===== config.mk =====
export PLATFORM = ihp-sg13g2
export DESIGN_NAME = tlx_lane_training_monitor
export DESIGN_NICKNAME = d
export VERILOG_FILES = /design/src/rtl/tlx_lane_training_monitor.sv
export SDC_FILE = /design/constraint.sdc
export NUM_CORES = 1
export LEC_CHECK = 0
export ABC_AREA = 0
export BUFFER_PORTS_ARGS = -buffer_cell sg13g2_buf_4
export CAP_MARGIN = 40
export CORE_AREA = 18 18 183 186
export CTS_CLUSTER_DIAMETER = 120
export DETAILED_ROUTE_END_ITERATION = 10
export DIE_AREA = 0 0 201 204
export HOLD_SLACK_MARGIN = 0.06
export PLACE_DENSITY = 0.72
export SLEW_MARGIN = 20
export SYNTH_ARGS = -nofsm -noshare
export SYNTH_HDL_FRONTEND = slang
export SYNTH_SLANG_ARGS = --single-unit

===== constraint.sdc =====
create_clock -name CLK -period 1.2 [get_ports CLK]
set_clock_uncertainty 0.15 [all_clocks]
set_input_delay 0 -clock CLK [delete_from_list [all_inputs] [get_ports CLK]]
set_output_delay 0 -clock CLK [all_outputs]
set_load 0.05 [all_outputs]

===== src/rtl/tlx_lane_training_monitor.sv =====
// Multi-lane TLX training monitor.
// Each lane hunts for TRAIN_PATTERN on its forward serial bit, aligns to it,
// qualifies alignment over LOCK_PERIODS clean pattern periods, and then holds
// lock while it keeps checking. Bit errors after alignment are counted in a
// saturating per-lane counter. Once a lane is locked, its reverse bit either
// echoes the forward bit or regenerates the pattern in phase with it.
module tlx_lane_training_monitor #(
   parameter int                         NUM_LANES     = 4,
   parameter int                         PATTERN_WIDTH = 16,
   parameter logic [PATTERN_WIDTH-1:0]   TRAIN_PATTERN = 16'h5A3C,
   parameter int                         LOCK_PERIODS  = 4,
   parameter int                         ERR_W         = 8,
   parameter int                         REV_MODE      = 0
) (
   input  logic                         CLK,
   input  logic                         RESET,
   input  logic [NUM_LANES-1:0]         OE,
   input  logic                         ERR_CLR,
   input  logic [NUM_LANES-1:0]         FWD_DATA_IN,
   input  logic [NUM_LANES-1:0]         REV_DATA_IN,
   output logic [NUM_LANES-1:0]         REV_DATA_OUT,
   output logic [NUM_LANES-1:0]         LOCKED,
   output logic                         ALL_LOCKED,
   output logic [NUM_LANES*ERR_W-1:0]   ERR_CNT
);

   localparam int                   PHASE_W  = (PATTERN_WIDTH > 1) ? $clog2(PATTERN_WIDTH) : 1;
   localparam logic [PHASE_W-1:0]   PH_LAST  = PHASE_W'(PATTERN_WIDTH - 1);
   localparam logic [7:0]           PER_LAST = 8'(LOCK_PERIODS - 1);

   typedef enum logic [1:0] {
      S_IDLE  = 2'd0,
      S_HUNT  = 2'd1,
      S_CHECK = 2'd2,
      S_LOCK  = 2'd3
   } state_t;

   // Saturating increment: the counter sticks at all-ones instead of wrapping.
   function automatic logic [ERR_W-1:0] sat_inc(input logic [ERR_W-1:0] v);
      return (&v) ? v : v + ERR_W'(1);
   endfunction

   logic all_locked_p1;

   for (genvar i = 0; i < NUM_LANES; i++) begin : g_lane
      state_t                   state_q;
      state_t                   state_d;
      logic [PATTERN_WIDTH-1:0] sr_q;
      logic [PATTERN_WIDTH-1:0] sr_shift;
      logic [PHASE_W-1:0]       phase_q;
      logic [7:0]               per_q;
      logic [ERR_W-1:0]         err_q;
      logic                     rev_p1;
      logic                     lane_locked;
      logic                     hit;
      logic                     mism;
      logic                     wrap;
      logic                     checking;
      logic                     err_evt;

      // Per-lane decode: candidate shift value, pattern hit, bit compare, phase wrap.
      always_comb begin
         sr_shift = {FWD_DATA_IN[i], sr_q[PATTERN_WIDTH-1:1]};
         hit      = (sr_shift == TRAIN_PATTERN);
         mism     = (FWD_DATA_IN[i] != TRAIN_PATTERN[phase_q]);
         wrap     = (phase_q == PH_LAST);
         // Comparison only counts once aligned, and never in the cycle OE drops.
         checking = OE[i] && ((state_q == S_CHECK) || (state_q == S_LOCK));
         err_evt  = checking && mism;
      end

      // Lane state register.
      always_ff @(posedge CLK) begin
         if (RESET) state_q <= S_IDLE;
         else       state_q <= state_d;
      end

      // Lane next-state: OE low forces IDLE from anywhere.
      always_comb begin
         state_d = state_q;
         if (!OE[i]) begin
            state_d = S_IDLE;
         end else begin
            case (state_q)
               S_IDLE:  state_d = S_HUNT;
               S_HUNT:  if (hit) state_d = S_CHECK;
               S_CHECK: begin
                  if (mism)                               state_d = S_HUNT;
                  else if (wrap && (per_q == PER_LAST))   state_d = S_LOCK;
               end
               S_LOCK:  if (mism) state_d = S_HUNT;
               default: state_d = S_IDLE;
            endcase
         end
      end

      // Lane outputs decoded from the registered state only.
      always_comb begin
         lane_locked = (state_q == S_LOCK);
      end

      // Alignment datapath: shift register while hunting, phase/period while checking.
      always_ff @(posedge CLK) begin
         if (RESET) begin
            sr_q    <= '0;
            phase_q <= '0;
            per_q   <= '0;
         end else begin
            sr_q <= (OE[i] && (state_q == S_HUNT)) ? sr_shift : '0;
            if (checking && !mism) begin
               phase_q <= wrap ? '0 : phase_q + PHASE_W'(1);
               per_q   <= (state_q == S_CHECK && wrap) ? per_q + 8'd1 : per_q;
            end else begin
               phase_q <= '0;
               per_q   <= '0;
            end
         end
      end

      // Saturating error counter; a clear beats a simultaneous error.
      always_ff @(posedge CLK) begin
         if (RESET || ERR_CLR) err_q <= '0;
         else if (err_evt)     err_q <= sat_inc(err_q);
      end

      // Reverse lane: pass-through until locked, then echo or regenerate.
      always_ff @(posedge CLK) begin
         if (RESET)                  rev_p1 <= 1'b0;
         else if (state_q == S_LOCK) rev_p1 <= (REV_MODE != 0) ? TRAIN_PATTERN[phase_q]
                                                               : FWD_DATA_IN[i];
         else                        rev_p1 <= REV_DATA_IN[i];
      end

      assign LOCKED[i]                   = lane_locked;
      assign REV_DATA_OUT[i]             = rev_p1;
      assign ERR_CNT[i*ERR_W +: ERR_W]   = err_q;
   end

   // Aggregate lock over enabled lanes, registered one cycle behind LOCKED.
   always_ff @(posedge CLK) begin
      if (RESET) all_locked_p1 <= 1'b0;
      else       all_locked_p1 <= (|OE) && (&(LOCKED | ~OE));
   end

   assign ALL_LOCKED = all_locked_p1;

endmodule


Word-level counts from Yosys, hierarchy flattened
Memory sizes are Yosys's and may differ from the RTL's. A register that Yosys moved wholly into a read port is not among the register bits.
Cells that the tools add are included.
{"block": "op_classes", "n_lt_le_gt_ge": 4, "n_mux": 32, "n_bitwise": 18, "add_sub_neg": 12, "n_eq_ne": 40, "n_reduce_logical": 68}
{"cell": "8-bit by 1-bit adder with 8-bit output (second input constant)", "n": 8}
{"cell": "16-bit by 15-bit == test with 1-bit output (second input constant)", "n": 4}
{"cell": "8-bit by 2-bit == test with 1-bit output (second input constant)", "n": 4}
{"cell": "2-bit two-way mux", "n": 16}
{"cell": "2-bit case mux with 4 select lines", "n": 4}
{"cell": "8-bit AND reduction", "n": 4}
{"cell": "1-bit logical AND", "n": 25}
{"cell": "2-bit OR reduction", "n": 12}
{"cell": "4-bit by 5-bit < comparator with 1-bit output (second input constant)", "n": 4}
{"cell": "4-bit by 1-bit adder with 4-bit output (second input constant)", "n": 4}
{"cell": "2-bit == test (second input constant)", "n": 8}
{"cell": "4-bit == test (second input constant)", "n": 4}
{"cell": "4-bit two-way mux", "n": 4}
{"cell": "1-bit NOT", "n": 16}
{"cell": "3-bit AND reduction", "n": 4}
{"cell": "3-bit OR reduction", "n": 4}
{"cell": "2-bit by 1-bit == test with 1-bit output (second input constant)", "n": 4}
{"cell": "2-bit zero test", "n": 4}
{"cell": "1-bit two-way mux", "n": 8}
{"cell": "2-bit by 1-bit inequality test with 1-bit output (second input constant)", "n": 4}
{"cell": "2-bit inequality test (second input constant)", "n": 4}
{"cell": "2-bit AND reduction", "n": 4}
{"cell": "3-bit by 2-bit inequality test with 1-bit output (second input constant)", "n": 2}
{"cell": "3-bit inequality test (second input constant)", "n": 2}
{"cell": "7 further kinds", "n": 17}
{"block": "totals", "romBits": 64, "register_bits": 157, "inputBits": 15, "memories": 4, "out_inout_bits": 41, "elab_cells": 203}
{"memory": "(name not given)", "words": 16, "word_bits": 1, "rd": 1, "rd_ports_with_merged_regs": 1, "write_ports": 0, "line": "129", "source": "else if (state_q == S_LOCK) rev_p1 <= (REV_MODE != 0) ? TRAIN_PATTERN[phase_q]"}
{"memory": "(name not given)", "words": 16, "word_bits": 1, "rd": 1, "rd_ports_with_merged_regs": 1, "write_ports": 0, "line": "129"}
{"memory": "(name not given)", "words": 16, "word_bits": 1, "rd": 1, "rd_ports_with_merged_regs": 1, "write_ports": 0, "line": "129"}
{"memory": "(name not given)", "words": 16, "word_bits": 1, "rd": 1, "rd_ports_with_merged_regs": 1, "write_ports": 0, "line": "129"}

Longest topological paths before layout
Gate-level depths: netlist of the first run.
{"block": "logic_depth", "word_depth": 8, "depth_mapped": 7, "mapped_depth_nobuf": 4}

Least setup slack after synthesis of the first run
Ideal clock, no wire load.
{"block": "synth_path", "path_type": "register to register", "start": "reg g_lane[1].err_q[2]", "end": "reg g_lane[1].err_q[6]", "n_path_buf": 0, "setup_ps": 126, "stages_incl_launch_ff": 5, "required_time_ps": 924, "path_slack_ps": -65, "t_arrival_ps": 990, "path_cell_list": "dfrbpq_1 > nand4_1 > nor4_2 > and4_1 > nor3_1"}
{"block": "synth_between", "elab_chain_cells": 3, "word_cells_on_any_way": 4}
{"item": "start: declaration", "line": "52", "source": "logic [ERR_W-1:0] err_q;"}
{"item": "start signal: assignment", "line": "123", "source": "else if (err_evt) err_q <= sat_inc(err_q);"}
{"item": "parallel branches: the longest is 3 deep, another holds 8-bit by 1-bit adder with 8-bit output"}
Several ways; the timed one is not identified.
A chain may end at the register's enable or synchronous reset.

Worst setup path in the final report of the first run
{"block": "layout_path", "start": "reg g_lane[2].err_q[3]", "end": "reg g_lane[2].err_q[5]"}
{"block": "layout_between", "elab_chain_cells": 3, "word_cells_on_any_way": 4}
{"item": "start: declaration", "line": "52"}
{"item": "start signal: assignment", "line": "123"}
{"item": "parallel branches: the longest is 3 deep, another holds 8-bit by 1-bit adder with 8-bit output"}
Several ways; the timed one is not identified.

==> run metrics, run 1 <==
status=complete, but fails checks; failing checks=fanout limit; Hold Vio Cnt, Final=0; Crit path max-delay family=simple AND/OR/NAND/NOR gates; Routed Antenna Nets=0; global route overflow=0; synth unique cells=38; first-pass GRT wire length=34,900 um; R2R Path End=g_lane[2].err_q[5]; Num Clock Sinks=157; final setup fails=0; Sw Pwr=1.90 mW; Max Cap Violations=0; R2R Setup Slk=40 ps; I/O Buffers=55; max-fanout violation count=1; area occupied by multi-input gates=4940 um2; I/O Pins=56; largest net degree at the start of global routing=17; CP peak stage delay=250 ps; CTS tree=done; worst hold path class=input pin to register; min-delay src=OE[2]; Power Internal=11.2 mW; Final Wtd Congestion=0.496; slowest CP cell=nor4_2; Fmax achieved=861 MHz; final WL=21,400 um; R2R depth=4; average via count per standard cell=5.11; Period minus WS final=1160 ps; Worst EP arrival=1260 ps; crit end category=register; Comb power frac=1.9%; DRT iter0 DRCs=210; Hold WS=96.9 ps; nets=1,046; Clock Power Share=43.8%; Final Core Density=63.1%; switching part of the total power=14.5%; Die H=204 um; clk buf depth=3; Worst Path Buf+Inv=0; part of the Yosys area used for sequential elements=57.8%; CP Launch Type=register; Clock H-tree levels=5; PD cells=757 nW/um2; core area=27,400 um2; Post-DP Area=15,300 um2; Die Footprint=41,000 um2; ant diodes=0; end point of the worst hold path=g_lane[2].state_q[0]; fraction of layout cells with a size suffix above 1=17.0%; Synth Flop Type=dfrbpq_1; Slew Limit Fails=0; Slew @ Worst Pin=247 ps; unrepaired setup endpoints after global routing=true; final routed DRC violation total=0; crit path max fanout=4; final instance area=17,300 um2; Placement Rows=44; worst skew pair latency=370 ps; Storage cell area=7720 um2; initial antenna violation count=0; worst path cell trace=nand4_1 -> nor4_2 -> mux2_1 -> and2_1; clk slew on worst S/H paths=30 ps; Pre-Repair DR Iteration Count=4; Worst IR Drop VDD=20.4 mV; Synth Register Bits=157; vias in the first global route=5,561; Setup CP Type=register to register; synthesized area per cell=18.5 um2; RR Startpoint=g_lane[2].err_q[3]; Die X=201 um; max_slew headroom=90.2%; part of the power in registers=54.4%; YS warnings=1; post-DR wirelength/cell=20.7 um; Mapped Area=13,300 um2; Cells after Synth=718; aggregate global-route resource usage=7.21%; n_taps=0; Fillers=1,376; HPWL after DPL=15,700 um; CTS root buf=buf_8; Tot Pwr=13.1 mW; Initial Utilization=48.6%; via count=5,288; final worst path period share=96.8%; LEAKAGE=737 nW; worst hold path stage count=4; Syn-to-layout area delta=29.9%; CTS buffer count=49; WP data required=1300 ps
[how the worst max path moves through the flow]
stage	to	cells past startpoint	startpoint	slack [ps]
after global placement	g_lane[2].per_q[7]	5	g_lane[2].phase_q[3]	70
after detailed placement	g_lane[2].per_q[7]	5	register	40
final	g_lane[2].err_q[5]	4	g_lane[2].err_q[3]	40
after CTS	g_lane[1].state_q[1]	7	FWD_DATA_IN[1]	0.1
after floorplan	g_lane[3].err_q[4]	4	g_lane[3].err_q[1]	3
after global routing	g_lane[2].err_q[2]	5	register	-20
[metal layers]
layer / wire, um / vias to the layer above / track usage (%)
Metal4: 178 / 0 / 0
Metal2: 12200 / 2226 / 18.2
Metal3: 9030 / 34 / 11.3
Metal5: 0 / - / 0
Metal1: - / 3028 / -
[cells in the mapped netlist, types with 4 or more instances]
| cell | count | area (um2) |
|---|---|---|
| nand3_1 | 22 | 200 |
| buf_2 | 8 | 72.6 |
| nor2b_1 | 12 | 109 |
| a21oi_1 | 39 | 354 |
| inv_1 | 41 | 223 |
| and3_1 | 4 | 50.8 |
| and2_1 | 69 | 626 |
| xor2_1 | 16 | 232 |
| or3_1 | 6 | 76.2 |
| xnor2_1 | 34 | 494 |
| buf_8 | 5 | 118 |
| nand4_1 | 25 | 272 |
| o21ai_1 | 20 | 181 |
| or4_1 | 4 | 58.1 |
| nor3_2 | 4 | 65.3 |
| buf_1 | 19 | 138 |
| nor4_1 | 20 | 218 |
| nor2_1 | 59 | 428 |
| buf_4 | 8 | 116 |
| nor3_1 | 29 | 263 |
| or2_1 | 8 | 72.6 |
| mux2_1 | 5 | 90.7 |
| nand2b_1 | 11 | 99.8 |
| and4_1 | 18 | 261 |
| nor4_2 | 6 | 131 |
| nand2_1 | 39 | 283 |
| dfrbpq_1 | 157 | 7690 |
| nor2_2 | 12 | 131 |
[flip-flops by register name (all words and copies together), names as in the netlist, named ones only]
| name | cells |
|---|---|
| g_lane.rev_p1 | 4 |
| g_lane.state_q | 8 |
| g_lane.sr_q | 60 |
| ALL_LOCKED | 1 |
| g_lane.phase_q | 16 |
| g_lane.per_q | 32 |
| g_lane.err_q | 32 |
[metrics by stage]
stage	instances	setup WS (ps)	setup TNS (ps)
2_1_floorplan	874	2.92	0
3_3_place_gp	955	65.7	0
3_5_place_dp	955	35.5	0
4_1_cts	1030	0.110	0
5_1_grt	1034	-23.5	-58.5
6_report	1034	38.9	0
[power by group through the flow]
| stage | sequential (mW) | clock [mW] | combinational [mW] |
|---|---|---|---|
| final | 7.11 | 5.73 | 0.243 |
| after global routing | 7.11 | 6.08 | 0.273 |
| after CTS | 7.11 | 5.81 | 0.237 |
| after detailed placement | 7.17 | 0 | 0.193 |
| after global placement | 7.17 | 0 | 0.191 |
| after floorplan | 7.17 | 0 | 0.117 |
[logic make-up (layout without fill, tap and decap cells)]
group | count (synthesis) | after routing | share of synthesized area, %
other cells | 1 | 157 | 0.0545
compound gates | 66 | 66 | 4.68
xor+xnor | 50 | 50 | 5.45
mux | 5 | 5 | 0.682
buf+inv | 82 | 242 | 5.36
flops | 157 | 157 | 57.8
simple gates | 357 | 357 | 26.0
[worst reg2reg max path, stage delays in order, from the launching register on]
cell	delay [ps]
dfrbpq_2	180
nand4_1	180
nor4_2	250
mux2_1	210
and2_1	70
[placed cells by master (no fill, tap or decap), drive strengths merged, types with 3 or more instances in the layout]
cell         count
nand3b           3
buf            176
or4              4
nor2b           14
a21oi           39
xnor2           34
or3              6
xor2            16
o21ai           20
and2            69
nor3            33
nor4            26
nand4           25
mux2             5
tiehi          157
and4            19
nand2           41
nand3           22
a22oi            3
dfrbpq         157
nand2b          11
nor2            71
inv             44
and3             4
dlygate4sd3     21
or2              9
[cell type report]
class	count	area share, %
Sequential cell	157	44.7
Multi-Input combinational cell	478	28.6
Timing Repair Buffer	147	9.95
Clock buffer	51	8.79
Tie cell	157	6.59
Inverter	41	1.30
Clock inverter	3	0.0945
[what timing repair did]
| action | in CTS | in global routing |
|---|---|---|
| hold buffers | 22 | 0 |
| endpoints found under the setup margin | 2 | 35 |
| endpoints found under the hold margin | 157 | 0 |
| setup buffers | 0 | 4 |
| pin swaps | 0 | 20 |
| resized for setup | 2 | 19 |
No activity file was read; power rests on OpenSTA's default activity.
==> run 2: changes to the inputs <==
- CORE_AREA: 18 18 183 186 -> 22 22 180 183
- DIE_AREA: 0 0 201 204 -> 0 0 202 205
- PLACE_DENSITY: 0.72 -> 0.78
- REMOVE_ABC_BUFFERS: not set -> 1
==> run metrics, run 2 (synthesis results as in run 1) <==
status=complete, but fails checks; failing checks=fanout limit; CTS tree=done; Worst IR Drop VDD=11.6 mV (-43%); max_slew headroom=89.5% (-0.63 points); fraction of layout cells with a size suffix above 1=15.2% (-1.8 points); Final Core Density=69.4% (+6.3 points); Regs by FF count=g_lane.sr_q (60), g_lane.err_q (32), g_lane.per_q (32); Die H=205 um (+0.49%); Setup CP Type=register to register; Final Wtd Congestion=0.502 (+1.2%); Slew @ Worst Pin=263 ps (+15.7 ps); slowest CP cell=nor4_2; post-DR wirelength/cell=20.3 um (-1.9%); via count=5,463 (+3.3%); max-fanout violation count=1 (unchanged); most frequent cells in the layout=tiehi, dfrbpq_1, and2_1, buf_1, nor2_1; max FFs per register=60 (unchanged); first-pass GRT wire length=34,900 um (+0.17%); vias in the first global route=5,657 (+1.7%); crit path max fanout=6 (+2); Slew Limit Fails=0 (unchanged); Fmax achieved=863 MHz (+0.22%); Metal2 wire length=12,100 um (-1.4%); Worst Path Buf+Inv=2 (+2); Top Layer Used=Metal4; Routed Antenna Nets=0 (unchanged); R2R Setup Slk=40 ps (about the same); largest net degree at the start of global routing=17 (unchanged); Worst EP arrival=1260 ps (about the same); Post-DP Area=15,300 um2 (+0.11%); core area=25,100 um2 (-8.4%); initial antenna violation count=0 (unchanged); commonest non-fill, non-tap cell in the layout=tiehi; Hold WS=92.4 ps (-4.54 ps); aggregate global-route resource usage=7.16% (-0.058 points); ant diodes=0 (unchanged); Num Clock Sinks=157 (unchanged); CTS root buf=buf_8; Initial Utilization=53.1% (+4.5 points); Die X=202 um (+0.50%); unrepaired setup endpoints after global routing=true; Die Footprint=41,400 um2 (+0.99%); crit end category=register; global route overflow=0 (unchanged); final instance area=17,400 um2 (+0.63%); nets=1,059 (+1.2%); Period minus WS final=1160 ps (-2.50 ps); worst skew pair latency=370 ps (about the same); WP data required=1300 ps (about the same); Syn-to-layout area delta=30.7%; Crit path max-delay family=simple AND/OR/NAND/NOR gates; PD cells=749 nW/um2 (-1.1%); clk slew on worst S/H paths=20 ps (about the same); Placement Rows=42 (-4.5%); I/O Pins=56 (unchanged); Biggest register=g_lane.sr_q; HPWL after DPL=15,400 um (-2.0%); Metal3 routed WL=8720 um (-3.4%); CP peak stage delay=220 ps (-30 ps); Metal4 WL=464 um (+160%); Clock H-tree levels=5 (unchanged); CP Launch Type=register; CTS buffer count=49 (unchanged); final routed DRC violation total=0 (unchanged); Pre-Repair DR Iteration Count=4 (unchanged); total negative slack=0 ps (unchanged); average via count per standard cell=5.23 (+2.2%); Fillers=1,154 (-16%); I/O Buffers=55 (unchanged); LEAKAGE=595 nW (-19%); n_taps=0 (unchanged); final setup fails=0 (unchanged); worst path cell trace=nand3_1 -> buf_4 -> nor4_2 -> buf_1 -> xnor2_1 -> nor2_2; clk buf depth=3 (unchanged); final WL=21,300 um (-0.90%); Max Cap Violations=0 (unchanged); Hold Vio Cnt, Final=0 (unchanged); final worst path period share=96.6% (-0.21 points); DRT iter0 DRCs=171 (-19%); worst hold path class=input pin to register
[run 2: cell types whose count changed in the layout (fill, tap and decap cells not counted), moves of 2 or more]
cell,before,now
buf_1,55,66
buf_2,14,9
dfrbpq_2,18,3
buf_8,34,37
dfrbpq_1,139,154
dlygate4sd3_1,21,23
[run 2: routing by layer]
metal	GRT usage (%)	vias up
Metal5	0	-
Metal2	18.9	2313
Metal3	10.7	99
Metal1	-	3051
Metal4	0.0755	0
[run 2: final cells by class]
class                   count  area, um2  share of cell area (%)
clock buffers              49       1500                    8.65
clock inverters             3       16.3                  0.0939
inverters                  41        227                    1.30
multi-input cells         478       4930                    28.4
flip-flops and latches    157       7700                    44.3
tie cells                 157       1140                    6.55
repair buffers            160       1870                    10.8
[run 2: worst paths after layout]
path	startpoint	depth (start not counted)	to
worst min register to register	g_lane[0].sr_q[15]	1	g_lane[0].sr_q[14]
worst max-delay path	g_lane[3].state_q[1]	6	g_lane[3].per_q[3]
worst min-delay path	OE[1]	4	g_lane[1].state_q[1]
worst max register to register	g_lane[3].state_q[1]	6	g_lane[3].per_q[3]
[run 2: report_power, final]
group	internal, mW	switching (mW)
logic	0.104	0.148
registers	7.11	0.00628
clock network	3.96	1.70
total	11.2	1.86
[run 2: what timing repair did]
action,in CTS,in global routing
setup buffers,0,9
endpoints found under the setup margin,3,36
gates resized for setup,5,12
pin swaps,0,15
endpoints found under the hold margin,157,0
hold buffers,23,0
gates cloned,0,0
[run 2: metrics by stage]
| stage | total power [mW] | setup slack [ps] | std cells |
|---|---|---|---|
| final | 13.0 | 41.4 | 1045 |
| after global routing | 13.4 | -36.7 | 1045 |
| after CTS | 13.1 | 6.57 | 1036 |
| after detailed placement | 7.36 | 39.6 | 961 |
| after global placement | 7.36 | 52.9 | 961 |
| after floorplan | 7.28 | -73.3 | 833 |
[run 2: worst min-delay path: stages]
cell and delay [ps]:
dlygate4sd3_1 370, buf_4 100, nand2_1 70, a21oi_1 40
==> run 3: changes to the inputs <==
- CORE_AREA: 22 22 180 183 -> 22 22 174 177
- DIE_AREA: 0 0 202 205 -> 0 0 196 199
- PLACE_DENSITY: 0.78 -> 0.8
- clock period: 1.2 -> 1.07 ns (I/O delays scaled with it)
==> run metrics, run 3 (synthesis results as in run 1) <==
status=complete, but fails checks; failing checks=fanout limit, setup timing; via count=6,382 (+17%); Num Clock Sinks=157 (unchanged); DRT iter0 DRCs=371 (+120%); unrepaired setup endpoints after global routing=true; aggregate global-route resource usage=8.98% (+1.8 points); Slew @ Worst Pin=247 ps (-16.0 ps); Hold Vio Cnt, Final=0 (unchanged); clk slew on worst S/H paths=30 ps (about the same); Pre-Repair DR Iteration Count=5 (+1); R2R depth=6 (unchanged); Fillers=717 (-38%); worst skew pair latency=380 ps (about the same); I/O Pins=56 (unchanged); Die H=199 um (-2.9%); worst hold path stage count=4 (unchanged); Final Core Density=83.7% (+14 points); max FFs per register=60 (unchanged); worst path cell trace=xnor2_1 -> buf_2 -> buf_1 -> or2_2 -> or3_1 -> a21oi_1; vias in the first global route=6,117 (+8.1%); Regs by FF count=g_lane.sr_q (60), g_lane.err_q (32), g_lane.per_q (32); Setup CP Type=register to register; worst setup margin=-114 ps (-155 ps); Metal2 wire length=16,700 um (+39%); worst hold path class=input pin to register; n_taps=0 (unchanged); global route overflow=0 (unchanged); Worst IR Drop VDD=13.6 mV (+17%); Die X=196 um (-3.0%); CTS buffer count=49 (unchanged); Biggest register=g_lane.sr_q; crit path max fanout=4 (-2); final worst path period share=111% (+14 points); end point of the worst hold path=g_lane[0].state_q[1]; Period minus WS final=1180 ps (+25.1 ps); Worst EP arrival=1270 ps (about the same); PD cells=770 nW/um2 (+2.8%); Placement Rows=40 (-4.8%); Fmax achieved=845 MHz (-2.1%); commonest non-fill, non-tap cell in the layout=tiehi; I/O Buffers=55 (unchanged); Place WS=-98.8 ps (-138 ps); area occupied by multi-input gates=5370 um2 (+8.8%); Top Layer Used=Metal5; core area=22,900 um2 (-8.5%); max_slew headroom=90.2% (+0.64 points); initial antenna violation count=0 (unchanged); first-pass GRT wire length=40,100 um (+15%); Metal3 routed WL=10,300 um (+18%); Initial Utilization=58.0% (+4.9 points); Hold WS=76.7 ps (-15.7 ps); CP peak stage delay=170 ps (-50 ps); post-DR wirelength/cell=25.0 um (+23%); Slew Limit Fails=0 (unchanged); fraction of layout cells with a size suffix above 1=25.9% (+11 points); final setup fails=90 (+90); slowest CP cell=dfrbpq_1; CTS tree=done; crit end category=register; Clock H-tree levels=5 (unchanged); Syn-to-layout area delta=44.2%; clk buf depth=3 (unchanged); Max Cap Violations=0 (unchanged); CP Launch Type=register; LEAKAGE=412 nW (-31%); final WL=28,700 um (+35%); R2R Path End=g_lane[0].err_q[0]; HPWL after DPL=16,500 um (+6.9%); Storage cell area=7720 um2 (+0.33%); max-fanout violation count=1 (unchanged); Metal4 WL=1690 um (+260%); Final Wtd Congestion=0.513 (+2.2%); Die Footprint=39,000 um2 (-5.8%); R2R Setup Slk=-110 ps (-160 ps); nets=1,163 (+9.8%); min-delay src=OE[0]; WP data required=1150 ps (-150 ps); average via count per standard cell=5.55 (+6.2%); final routed DRC violation total=0 (unchanged); largest net degree at the start of global routing=17 (unchanged); most frequent cells in the layout=tiehi, dfrbpq_1, buf_1, and2_1, buf_8; ant diodes=0 (unchanged); Routed Antenna Nets=0 (unchanged); CTS root buf=buf_8
==> run 3: worst max-delay path: cells and delay by family, from the launching register on <==
family	cells	cell delay, ps
flops	1	170
compound gates	1	100
buf+inv	2	190
simple gates	2	300
xor+xnor	1	130
==> run 3: timing repair <==
item,in CTS,in global routing
endpoints found under the hold margin,157,16
hold buffers,25,1
gates resized for setup,81,91
setup endpoints to repair,87,145
setup buffers,23,36
pin swaps,64,88
==> run 3: cell type report <==
class                   count  share of cell area [%]
clock buffers              49                    7.84
tie cells                 157                    5.94
multi-input cells         478                    28.0
inverters                  41                    1.26
flip-flops and latches    157                    40.2
clock inverters             3                  0.0851
repair buffers            264                    16.7
==> run 3: report_power, final <==
group	internal (mW)	switching, mW
clock	4.44	2.01
sequential	7.97	0.00758
combinational	0.139	0.195
total	12.6	2.21
==> run 3: worst max path at each step <==
stage,slack (ps),to,cells past startpoint
after floorplan,-200,g_lane[1].err_q[6],4
after global placement,-50,g_lane[0].per_q[4],6
after detailed placement,-100,g_lane[0].per_q[3],6
after CTS,-60,g_lane[2].per_q[7],5
after global routing,-210,g_lane[0].per_q[7],5
final,-110,g_lane[0].err_q[0],6
==> run 3: layer usage <==
layer,track usage [%],vias up
Metal5,0,-
Metal4,0.416,5
Metal3,12.3,241
Metal2,24.9,2871
Metal1,-,3265
==> run 3: per-stage QoR <==
stage	cells	instance area (um2)	setup TNS, ps	power [mW]
2_1_floorplan	833	13900	-6530	8.16
3_3_place_gp	1018	15800	-589	8.26
3_5_place_dp	1018	15800	-1720	8.26
4_1_cts	1117	18400	-1160	14.7
5_1_grt	1149	19200	-10450	15.1
6_report	1149	19200	-3550	14.8
